## config.mk

```make
export PLATFORM = ihp-sg13g2
export DESIGN_NAME = dadda_prod_accum
export DESIGN_NICKNAME = d
export VERILOG_FILES = /design/src/rtl/dadda_prod_accum.sv
export SDC_FILE = /design/constraint.sdc
export NUM_CORES = 1
export LEC_CHECK = 0
export BUFFER_PORTS_ARGS = -buffer_cell sg13g2_buf_2
export CAP_MARGIN = 20
export CORE_ASPECT_RATIO = 1.2
export CORE_MARGIN = 24
export CORE_UTILIZATION = 44
export DETAILED_ROUTE_END_ITERATION = 8
export PLACE_DENSITY = 0.61
export REMOVE_ABC_BUFFERS = 1
export SLEW_MARGIN = 20
export SYNTH_ARGS = -nofsm -noshare
export SYNTH_HDL_FRONTEND = slang
export SYNTH_SLANG_ARGS = --single-unit
export TNS_END_PERCENT = 100
```

## constraint.sdc

```tcl
create_clock -name clock -period 4.1 [get_ports clock]
set_input_delay 1.23 -clock clock [delete_from_list [all_inputs] [get_ports clock]]
set_output_delay 1.23 -clock clock [all_outputs]
set_load 0.01 [all_outputs]
```

## src/rtl/dadda_prod_accum.sv

```systemverilog
`default_nettype none
// dadda_prod_accum: accumulates groups of multiplier products into a wide sum,
// presenting each finished group (sum, count, sticky carry) on a valid/ready port.
module dadda_prod_accum #(
  parameter int PROD_W = 32,
  parameter int ACC_W  = 40,
  parameter int CNT_W  = 8
) (
  input  logic              clock,
  input  logic              reset_n,
  input  logic              in_valid,
  output logic              in_ready,
  input  logic [PROD_W-1:0] in_data,
  input  logic              in_last,
  input  logic              clear,
  output logic              out_valid,
  input  logic              out_ready,
  output logic [ACC_W-1:0]  out_sum,
  output logic [CNT_W-1:0]  out_count,
  output logic              out_ovf
);

  localparam int SUM_W = ACC_W + 1;

  typedef enum logic [0:0] {
    ST_ACCUM = 1'b0,
    ST_HOLD  = 1'b1
  } state_t;

  state_t             state_q, state_d;
  logic [ACC_W-1:0]   acc_q, acc_d;
  logic [CNT_W-1:0]   cnt_q, cnt_d;
  logic               ovf_q, ovf_d;
  logic [ACC_W-1:0]   sum_q, sum_d;
  logic [CNT_W-1:0]   count_q, count_d;
  logic               res_ovf_q, res_ovf_d;

  logic [SUM_W-1:0]   add_w;
  logic [CNT_W-1:0]   cnt_inc_w;
  logic               ovf_upd_w;

  // Extra top bit of the adder captures the carry out of the accumulator.
  assign add_w     = {1'b0, acc_q} + SUM_W'(in_data);
  assign ovf_upd_w = ovf_q | add_w[ACC_W];
  assign cnt_inc_w = (cnt_q == {CNT_W{1'b1}}) ? cnt_q : cnt_q + CNT_W'(1);

  always_comb begin
    state_d   = state_q;
    acc_d     = acc_q;
    cnt_d     = cnt_q;
    ovf_d     = ovf_q;
    sum_d     = sum_q;
    count_d   = count_q;
    res_ovf_d = res_ovf_q;
    in_ready  = 1'b0;
    case (state_q)
      ST_ACCUM: begin
        in_ready = !clear;
        if (clear) begin
          acc_d = '0;
          cnt_d = '0;
          ovf_d = 1'b0;
        end else if (in_valid) begin
          if (in_last) begin
            sum_d     = add_w[ACC_W-1:0];
            count_d   = cnt_inc_w;
            res_ovf_d = ovf_upd_w;
            acc_d     = '0;
            cnt_d     = '0;
            ovf_d     = 1'b0;
            state_d   = ST_HOLD;
          end else begin
            acc_d = add_w[ACC_W-1:0];
            cnt_d = cnt_inc_w;
            ovf_d = ovf_upd_w;
          end
        end
      end
      ST_HOLD: begin
        if (out_ready) begin
          state_d = ST_ACCUM;
        end
      end
      default: state_d = ST_ACCUM;
    endcase
  end

  always_ff @(posedge clock or negedge reset_n) begin
    if (!reset_n) begin
      state_q   <= ST_ACCUM;
      acc_q     <= '0;
      cnt_q     <= '0;
      ovf_q     <= 1'b0;
      sum_q     <= '0;
      count_q   <= '0;
      res_ovf_q <= 1'b0;
    end else begin
      state_q   <= state_d;
      acc_q     <= acc_d;
      cnt_q     <= cnt_d;
      ovf_q     <= ovf_d;
      sum_q     <= sum_d;
      count_q   <= count_d;
      res_ovf_q <= res_ovf_d;
    end
  end

  // The result is valid exactly while the block is holding it.
  assign out_valid = (state_q == ST_HOLD);
  assign out_sum   = sum_q;
  assign out_count = count_q;
  assign out_ovf   = res_ovf_q;

endmodule
`default_nettype wire

```

# Word-level counts from Yosys, hierarchy flattened
# Cells that the tools add are included.
op_classes:
  add_sub_neg: 2
  n_eq_ne: 1
  mux: 16
  n_bitwise: 3
  reduce_logical: 4
ops:
  columns: ["op", "n"]
  rows:
  - ["two-way mux 40 bit", 3]
  - ["adder 40 x 32 -> 41 bit", 1]
  - ["two-way mux 8 bit", 4]
  - ["adder 8 x 1 -> 8 bit (second input constant)", 1]
  - ["== test 8 bit (second input constant)", 1]
  - ["two-way mux 1 bit", 8]
  - ["AND reduction 4 bit", 1]
  - ["inverter 1 bit", 2]
  - ["case mux 1 bit (2 select lines)", 1]
  - ["AND reduction 2 bit", 1]
  - ["nonzero test 2 bit", 1]
  - ["logical NOT 1 bit", 1]
  - ["OR 1 bit", 1]
totals:
  ff_bits: 99
  inputBits: 38
  out_inout_bits: 51
  elab_cells: 33

# Logic depth before layout (Yosys ltp)
# Gate-level depths: netlist of run 1.
logic_depth:
  ltp_word: 5
  mapped_depth: 14
  depth_no_buf: 11

# Least setup slack after synthesis of run 1
# No wires, ideal clock.
synth_path:
  kind: "input to register"
  startpoint: "in in_data[7]"
  endpoint: "reg acc_q[14]"
  setup_ns: 0.124
  t_arrival_ns: 2.868
  t_required_ns: 3.976
  setup_slack_ns: 1.108
  stages: 12
  path_cell_list: "buf_2 -> nand3_1 -> nand4_1 -> nor4_1 -> or3_1 -> a21o_1 -> nand3_1 -> a21oi_1 -> a21o_1 -> buf_2 -> mux2_1 -> or4_1"
synth_via:
  elab_chain_len: 4
synth_lines:
  columns: ["element", "line", "text"]
  rows:
  - ["start: declaration", "13", "input logic [PROD_W-1:0] in_data,"]
  - ["adder 40 x 32 -> 41 bit", "43", "assign add_w = {1'b0, acc_q} + SUM_W'(in_data);"]
  - ["two-way mux 40 bit", "64", "if (in_last) begin"]
  - ["two-way mux 40 bit", "63", "end else if (in_valid) begin"]
  - ["two-way mux 40 bit", "59", "if (clear) begin"]
  - ["end signal: assignment", "91", "acc_q <= '0;"]
  - ["end signal: assignment", "99", "acc_q <= acc_d;"]
  - ["end: declaration", "31", "logic [ACC_W-1:0] acc_q, acc_d;"]
# Every way passes these cells. The select of a mux whose other input is x is not followed.
# A chain may end at the register's enable or synchronous reset.

# Worst setup path in the final report of run 1
layout_path:
  startpoint: "in in_data[0]"
  endpoint: "reg acc_q[39]"
# The elaborated chain is that of the path after synthesis.

==> reports/results.txt, run 1 <==
outcome -> finished, violations left
violated checks -> max-fanout violations
total CTS buffers -> 17
hold buffer count at CTS -> 0
Rel. slew slack -> 0.781
vias in the first global route -> 5816
register share of total power -> 0.539
Sw Share -> 0.207
Tmin final -> 3.12 ns
maxcap violations -> 0
hold_ws -> 0.279 ns
Root Buffer -> buf_8
RePlAce Congestion -> 0.511
width of the chip -> 199 um
CTS tree -> built
Crit path required time -> 4.28 ns
Setup Viol. Count Final -> 0
clock-pin slew on the worst setup and hold paths -> 0.03 ns
DR pass1 iterations -> 4
commonest non-fill, non-tap cell in the layout -> o21ai_1
design area -> 13300 um2
initial antenna violation count -> 0
Antenna Nets Post-Route -> 0
row cnt -> 47
yosys warns -> 1
area grow syn2layout -> 10.2%
Total GRT Usage -> 0.0701
post-CTS setup repair buffer count -> 0
Startpoint Class -> input port
first-pass GRT wire length -> 36800 um
layout cell share with drive strength beyond 1 -> 0.120
Setup TNS -> 0 ns
# fillers -> 1606
post-synthesis cell type count -> 33
placed insts -> 904
Fin. Hold Viols -> 0
worst slew pin tran -> 0.550 ns
Vias -> 5741
Cell Area, Placed -> 12500 um2
worst hold path class -> reg -> reg
TritonCTS Sinks -> 99
IO Pins -> 89
fin. max-slew vios -> 0
final worst clock skew -> 0.00349 ns
Main synth FF type -> dfrbpq_1
multi-input logic area -> 6190 um2
tap cells -> 0
core region area -> 26900 um2
RSZ-0062 raised after global routing -> false
sequential cell area -> 4850 um2
P_sw -> 0.577 mW
post-DR wirelength/cell -> 25.3 um
most frequent cells in the layout -> 116 x o21ai_1, 99 x dfrbpq_1, 97 x nand2_1
pins over their fanout limit -> 1
vias per cell -> 6.15
Resized cells post-CTS -> 0
Initial Util -> 0.450
PortBufs -> 88
Bufs on Longest Clock Path -> 2
final WL -> 23600 um
antenna cells -> 0
CP Class -> in -> reg
H-tree Lvls -> 4
worst vdd ir -> 2380 uV
register bit total from synthesis -> 99
LEAKAGE -> 911 nW
critical path peak fanout -> 8
crit path DAT -> 3.31 ns
final core occ -> 0.496
largest net degree at the start of global routing -> 17
Die Ht -> 230 um
area of the mapped netlist -> 12100 um2
drt drc -> 0
HPWL after DPL -> 18700 um
Post-Layout Cell Count -> 934
internal cell power -> 2.21 mW
Fmax -> 0.320 GHz
Tcrit/Tclk final -> 0.762
synthesized area per cell -> 14.5 um2
Clk pwr share -> 0.322
combinational share of power -> 0.139
Post-Syn Instances -> 831
die area -> 45800 um2
GRT Residual Overflow -> 0
Crit. End Element -> flip-flop
PwrDens -> 209 nW/um2
Detailed Route Iter0 Violations -> 268
Final nets -> 961
Worst-Skew Late Latency -> 0.30 ns
sequential area share after synthesis -> 0.401
[layout make-up]
type,count,share of cell area
inverter,39,0.0159
multi-input combinational,616,0.465
sequential,99,0.364
timing repair buffer,150,0.0938
clock inverter,13,0.00531
clock buffer,17,0.0562
[cell families after synthesis]
logic type	Yosys count	synth area share
compound gates	227	0.188
xor+xnor	83	0.0997
buf+inv	116	0.0866
flops	99	0.401
mux	6	0.00901
simple gates	300	0.216
[state kept, by name (all words and copies together) (netlist names)]
register,cells
out_sum,40
acc_q,40
out_ovf,1
ovf_q,1
out_valid,1
out_count,8
cnt_q,8
[per-layer routing]
metal   global-route usage  wire length, um  up-vias
Metal5                   0                0        -
Metal4                   0              460        0
Metal3               0.110            10400       59
Metal2               0.177            12700     2592
Metal1                   -                -     3090
[synth_stat cells, types with 4 or more instances]
cell	count	area share
a21o_1	30	0.032
buf_2	9	0.0068
nand2b_1	10	0.0075
a22oi_1	22	0.020
or2_1	14	0.011
nor4_1	5	0.0045
dfrbpq_1	99	0.40
nor2b_1	5	0.0038
o21ai_1	116	0.087
buf_8	11	0.021
mux2_1	6	0.0090
xnor2_1	53	0.064
nand3_1	32	0.024
nand2_1	97	0.058
nor3_1	17	0.013
nand4_1	13	0.012
a221oi_1	11	0.013
xor2_1	30	0.036
nand3b_1	10	0.011
buf_1	46	0.028
buf_4	11	0.013
or3_1	4	0.0042
nor2_1	51	0.031
a21oi_1	48	0.036
and3_1	7	0.0074
inv_1	39	0.018
and2_1	25	0.019
[metrics by stage]
step	total power, mW	worst slack (ns)
6_report	2.79	0.977
5_1_grt	2.91	0.835
4_1_cts	2.82	1.04
3_5_place_dp	1.91	0.712
3_3_place_gp	1.91	0.748
2_1_floorplan	1.73	0.325
[path summary, 6_finish.rpt]
check                      slack [ns]                        to  depth (start not counted)                    start
setup / recovery                 0.98     acc_q[39]$_DFFE_PN0P_                         14               in_data[0]
hold / removal                   0.28   out_sum[24]$_DFFE_PN0P_                          2  out_sum[24]$_DFFE_PN0P_
setup reg to reg                 1.76     acc_q[39]$_DFFE_PN0P_                         13    acc_q[13]$_DFFE_PN0P_
hold reg to reg                  0.28   out_sum[24]$_DFFE_PN0P_                          2  out_sum[24]$_DFFE_PN0P_
max in group asynchronous        2.22   out_sum[24]$_DFFE_PN0P_                          4                  reset_n
min in group asynchronous        1.31  out_count[1]$_DFFE_PN0P_                          2                  reset_n
[power by group through the flow]
stage | clock [mW] | combinational, mW | sequential [mW]
global route | 0.955 | 0.437 | 1.52
detailed placement | 0 | 0.396 | 1.52
floorplan | 0 | 0.201 | 1.53
CTS | 0.918 | 0.396 | 1.51
finish | 0.897 | 0.387 | 1.50
global placement | 0 | 0.391 | 1.52
[critical path, stage by stage]
cell      delay, ns
buf_2          0.08
a22oi_1        0.11
or2_1          0.12
a221oi_1       0.11
nor4_1         0.33
nor3_1         0.12
a221oi_1       0.23
a21o_1         0.17
nand3_1        0.12
buf_1          0.17
buf_1          0.16
nand3_1        0.12
a21o_1         0.13
a21o_1         0.10
Power figures use the tool's default switching activity.
==> run 2, diff against run 1 <==
PLACE_DENSITY = 0.63   (was 0.61)
clock period = 2.5 ns   (was 4.1 ns; I/O delays follow)
==> run 2 against run 1 <==
The run still ends with max-fanout violations unresolved. Via count is 5.9% higher. Critical path depth is 2 lower. Clock power is 65% higher. Clock skew is 0.0074 ns higher. Worst setup slack worse by 0.86 ns. Hold slack hardly changed. Non-clock buffer count is 98 higher. Clock-buffer cell count stayed put. Sequential cell count stayed put. Design area is 5.7% higher. Critical endpoint is now acc_q[25]$_DFFE_PN0P_. Highest routed layer unchanged.
==> reports/results.txt, run 2 (synthesis gave the netlist of run 1 again) <==
commonest non-fill, non-tap cell in the layout -> buf_1
outcome -> finished, violations left
post-DR wirelength/cell -> 23.5 um
design area -> 14100 um2
post-place setup slack -> -0.164 ns
CP max stage cell -> nor4_1
register share of total power -> 0.532
Crit path required time -> 2.68 ns
max incr delay on CP -> 0.30 ns
worst slew pin tran -> 0.547 ns
critical path capture point -> acc_q[25]$_DFFE_PN0P_
width of the chip -> 199 um
Metal3 routed WL -> 10300 um
Sw Share -> 0.210
violated checks -> max-fanout violations
area grow syn2layout -> 16.5%
critical path peak fanout -> 4
critical path depth -> 12
first-pass GRT wire length -> 37900 um
row cnt -> 47
family with the most delay on the worst path -> compound AO/OA/AOI/OAI gates
Tcrit/Tclk final -> 0.953
Final nets -> 1059
CP Class -> in -> reg
P_sw -> 0.973 mW
vias per cell -> 5.89
R2R depth -> 11
Detailed Route Iter0 Violations -> 347
clock-pin slew on the worst setup and hold paths -> 0.03 ns
largest net degree at the start of global routing -> 17
post-CTS setup repair buffer count -> 0
DR pass1 iterations -> 5
combinational share of power -> 0.148
Worst-Skew Late Latency -> 0.31 ns
Resized cells post-CTS -> 0
LEAKAGE -> 866 nW
Routed Metal4 length -> 824 um
antenna cells -> 0
drt drc -> 0
CP startpoint -> in_data[19]
Bufs on Longest Clock Path -> 2
IO Pins -> 89
worst vdd ir -> 8700 uV
# fillers -> 1613
Fin. Hold Viols -> 0
worst hold path class -> reg -> reg
vias in the first global route -> 6050
core region area -> 26900 um2
Root Buffer -> buf_8
RSZ-0062 raised after global routing -> false
Clk pwr share -> 0.320
Die Ht -> 230 um
Metal2 WL -> 13200 um
TritonCTS Sinks -> 99
final worst clock skew -> 0.0109 ns
PortBufs -> 88
Antenna Nets Post-Route -> 0
H-tree Lvls -> 4
crit path DAT -> 2.56 ns
Total GRT Usage -> 0.0724
initial antenna violation count -> 0
Setup Viol. Count Final -> 0
hold_ws -> 0.278 ns
crit-path cells -> buf_2 > and2_1 > or4_1 > nor4_1 > o21ai_1 > nand3_1 > a221oi_1 > o21ai_1 > a21oi_1 > a221oi_1 > mux2_1 > nand4_1
final worst slack -> 0.119 ns
total CTS buffers -> 17
Crit. End Element -> flip-flop
Startpoint Class -> input port
Vias -> 6079
CTS tree -> built
Tmin final -> 2.38 ns
layout cell share with drive strength beyond 1 -> 0.118
die area -> 45800 um2
internal cell power -> 3.66 mW
RePlAce Congestion -> 0.523
most frequent cells in the layout -> 149 x buf_1, 116 x o21ai_1, 99 x dfrbpq_1
pins over their fanout limit -> 1
GRT Residual Overflow -> 0
maxcap violations -> 0
Fmax -> 0.420 GHz
Rel. slew slack -> 0.782
Initial Util -> 0.450
final WL -> 24300 um
r2r setup slk -> 0.38 ns
PwrDens -> 329 nW/um2
HPWL after DPL -> 19500 um
Buffers & Inverters on Critical Path -> 1
worst reg2reg startpoint -> acc_q[19]$_DFFE_PN0P_
Cell Area, Placed -> 13300 um2
hold buffer count at CTS -> 0
RR Endpoint -> acc_q[25]$_DFFE_PN0P_
fin. max-slew vios -> 0
tap cells -> 0
==> run 2: cell types whose count changed in the layout (fill, tap and decap cells not counted) <==
cell and change:
buf_1 +88, buf_2 +7, buf_4 +2, buf_8 +1
==> run 2: how the worst min path moves through the flow <==
stage / endpoint / cells after the start / from / slack, ns
after floorplan: ovf_q$_DFFE_PN0P_ / 2 / ovf_q$_DFFE_PN0P_ / 0.27
after global placement: out_sum[5]$_DFFE_PN0P_ / 2 / out_sum[5]$_DFFE_PN0P_ / 0.27
after detailed placement: out_sum[38]$_DFFE_PN0P_ / 2 / out_sum[38]$_DFFE_PN0P_ / 0.28
after CTS: out_sum[11]$_DFFE_PN0P_ / 2 / out_sum[11]$_DFFE_PN0P_ / 0.28
after global routing: out_sum[32]$_DFFE_PN0P_ / 2 / out_sum[32]$_DFFE_PN0P_ / 0.30
final: out_sum[11]$_DFFE_PN0P_ / 2 / out_sum[11]$_DFFE_PN0P_ / 0.28
==> run 2: per-stage QoR <==
stage	power, mW	instances	setup TNS (ns)	util
2_1_floorplan	2.84	754	-38.36	-
3_3_place_gp	3.17	1002	-1.34	0.494
3_5_place_dp	3.19	1002	-2.76	0.494
4_1_cts	4.69	1032	0	0.524
5_1_grt	4.84	1032	0	0.524
6_report	4.64	1032	0	0.524
==> run 2: power groups by stage <==
stage                     Sequential (mW)  Clock, mW  Combinational (mW)
final                                2.47       1.48               0.685
after global routing                 2.49       1.58               0.771
after CTS                            2.47       1.51               0.701
after detailed placement             2.49          0               0.699
after global placement               2.49          0               0.688
after floorplan                      2.51          0               0.330
==> run 2: routing by layer <==
layer   GRT usage  share of wire
Metal2      0.188           0.54
Metal4          0          0.034
Metal3      0.110           0.42
Metal5          0              0
==> run 2: final cells by class <==
cell class	count	area [um2]	area share
Clock buffer	17	749	0.0532
Sequential cell	99	4850	0.345
Clock inverter	13	70.8	0.00503
Multi-Input combinational cell	616	6190	0.440
Inverter	39	212	0.0151
Timing Repair Buffer	248	2000	0.142
==> run 2: worst min-delay path: stages, from the launching register on <==
cell and delay (ns):
dfrbpq_1 0.17, nand2_1 0.03, o21ai_1 0.04
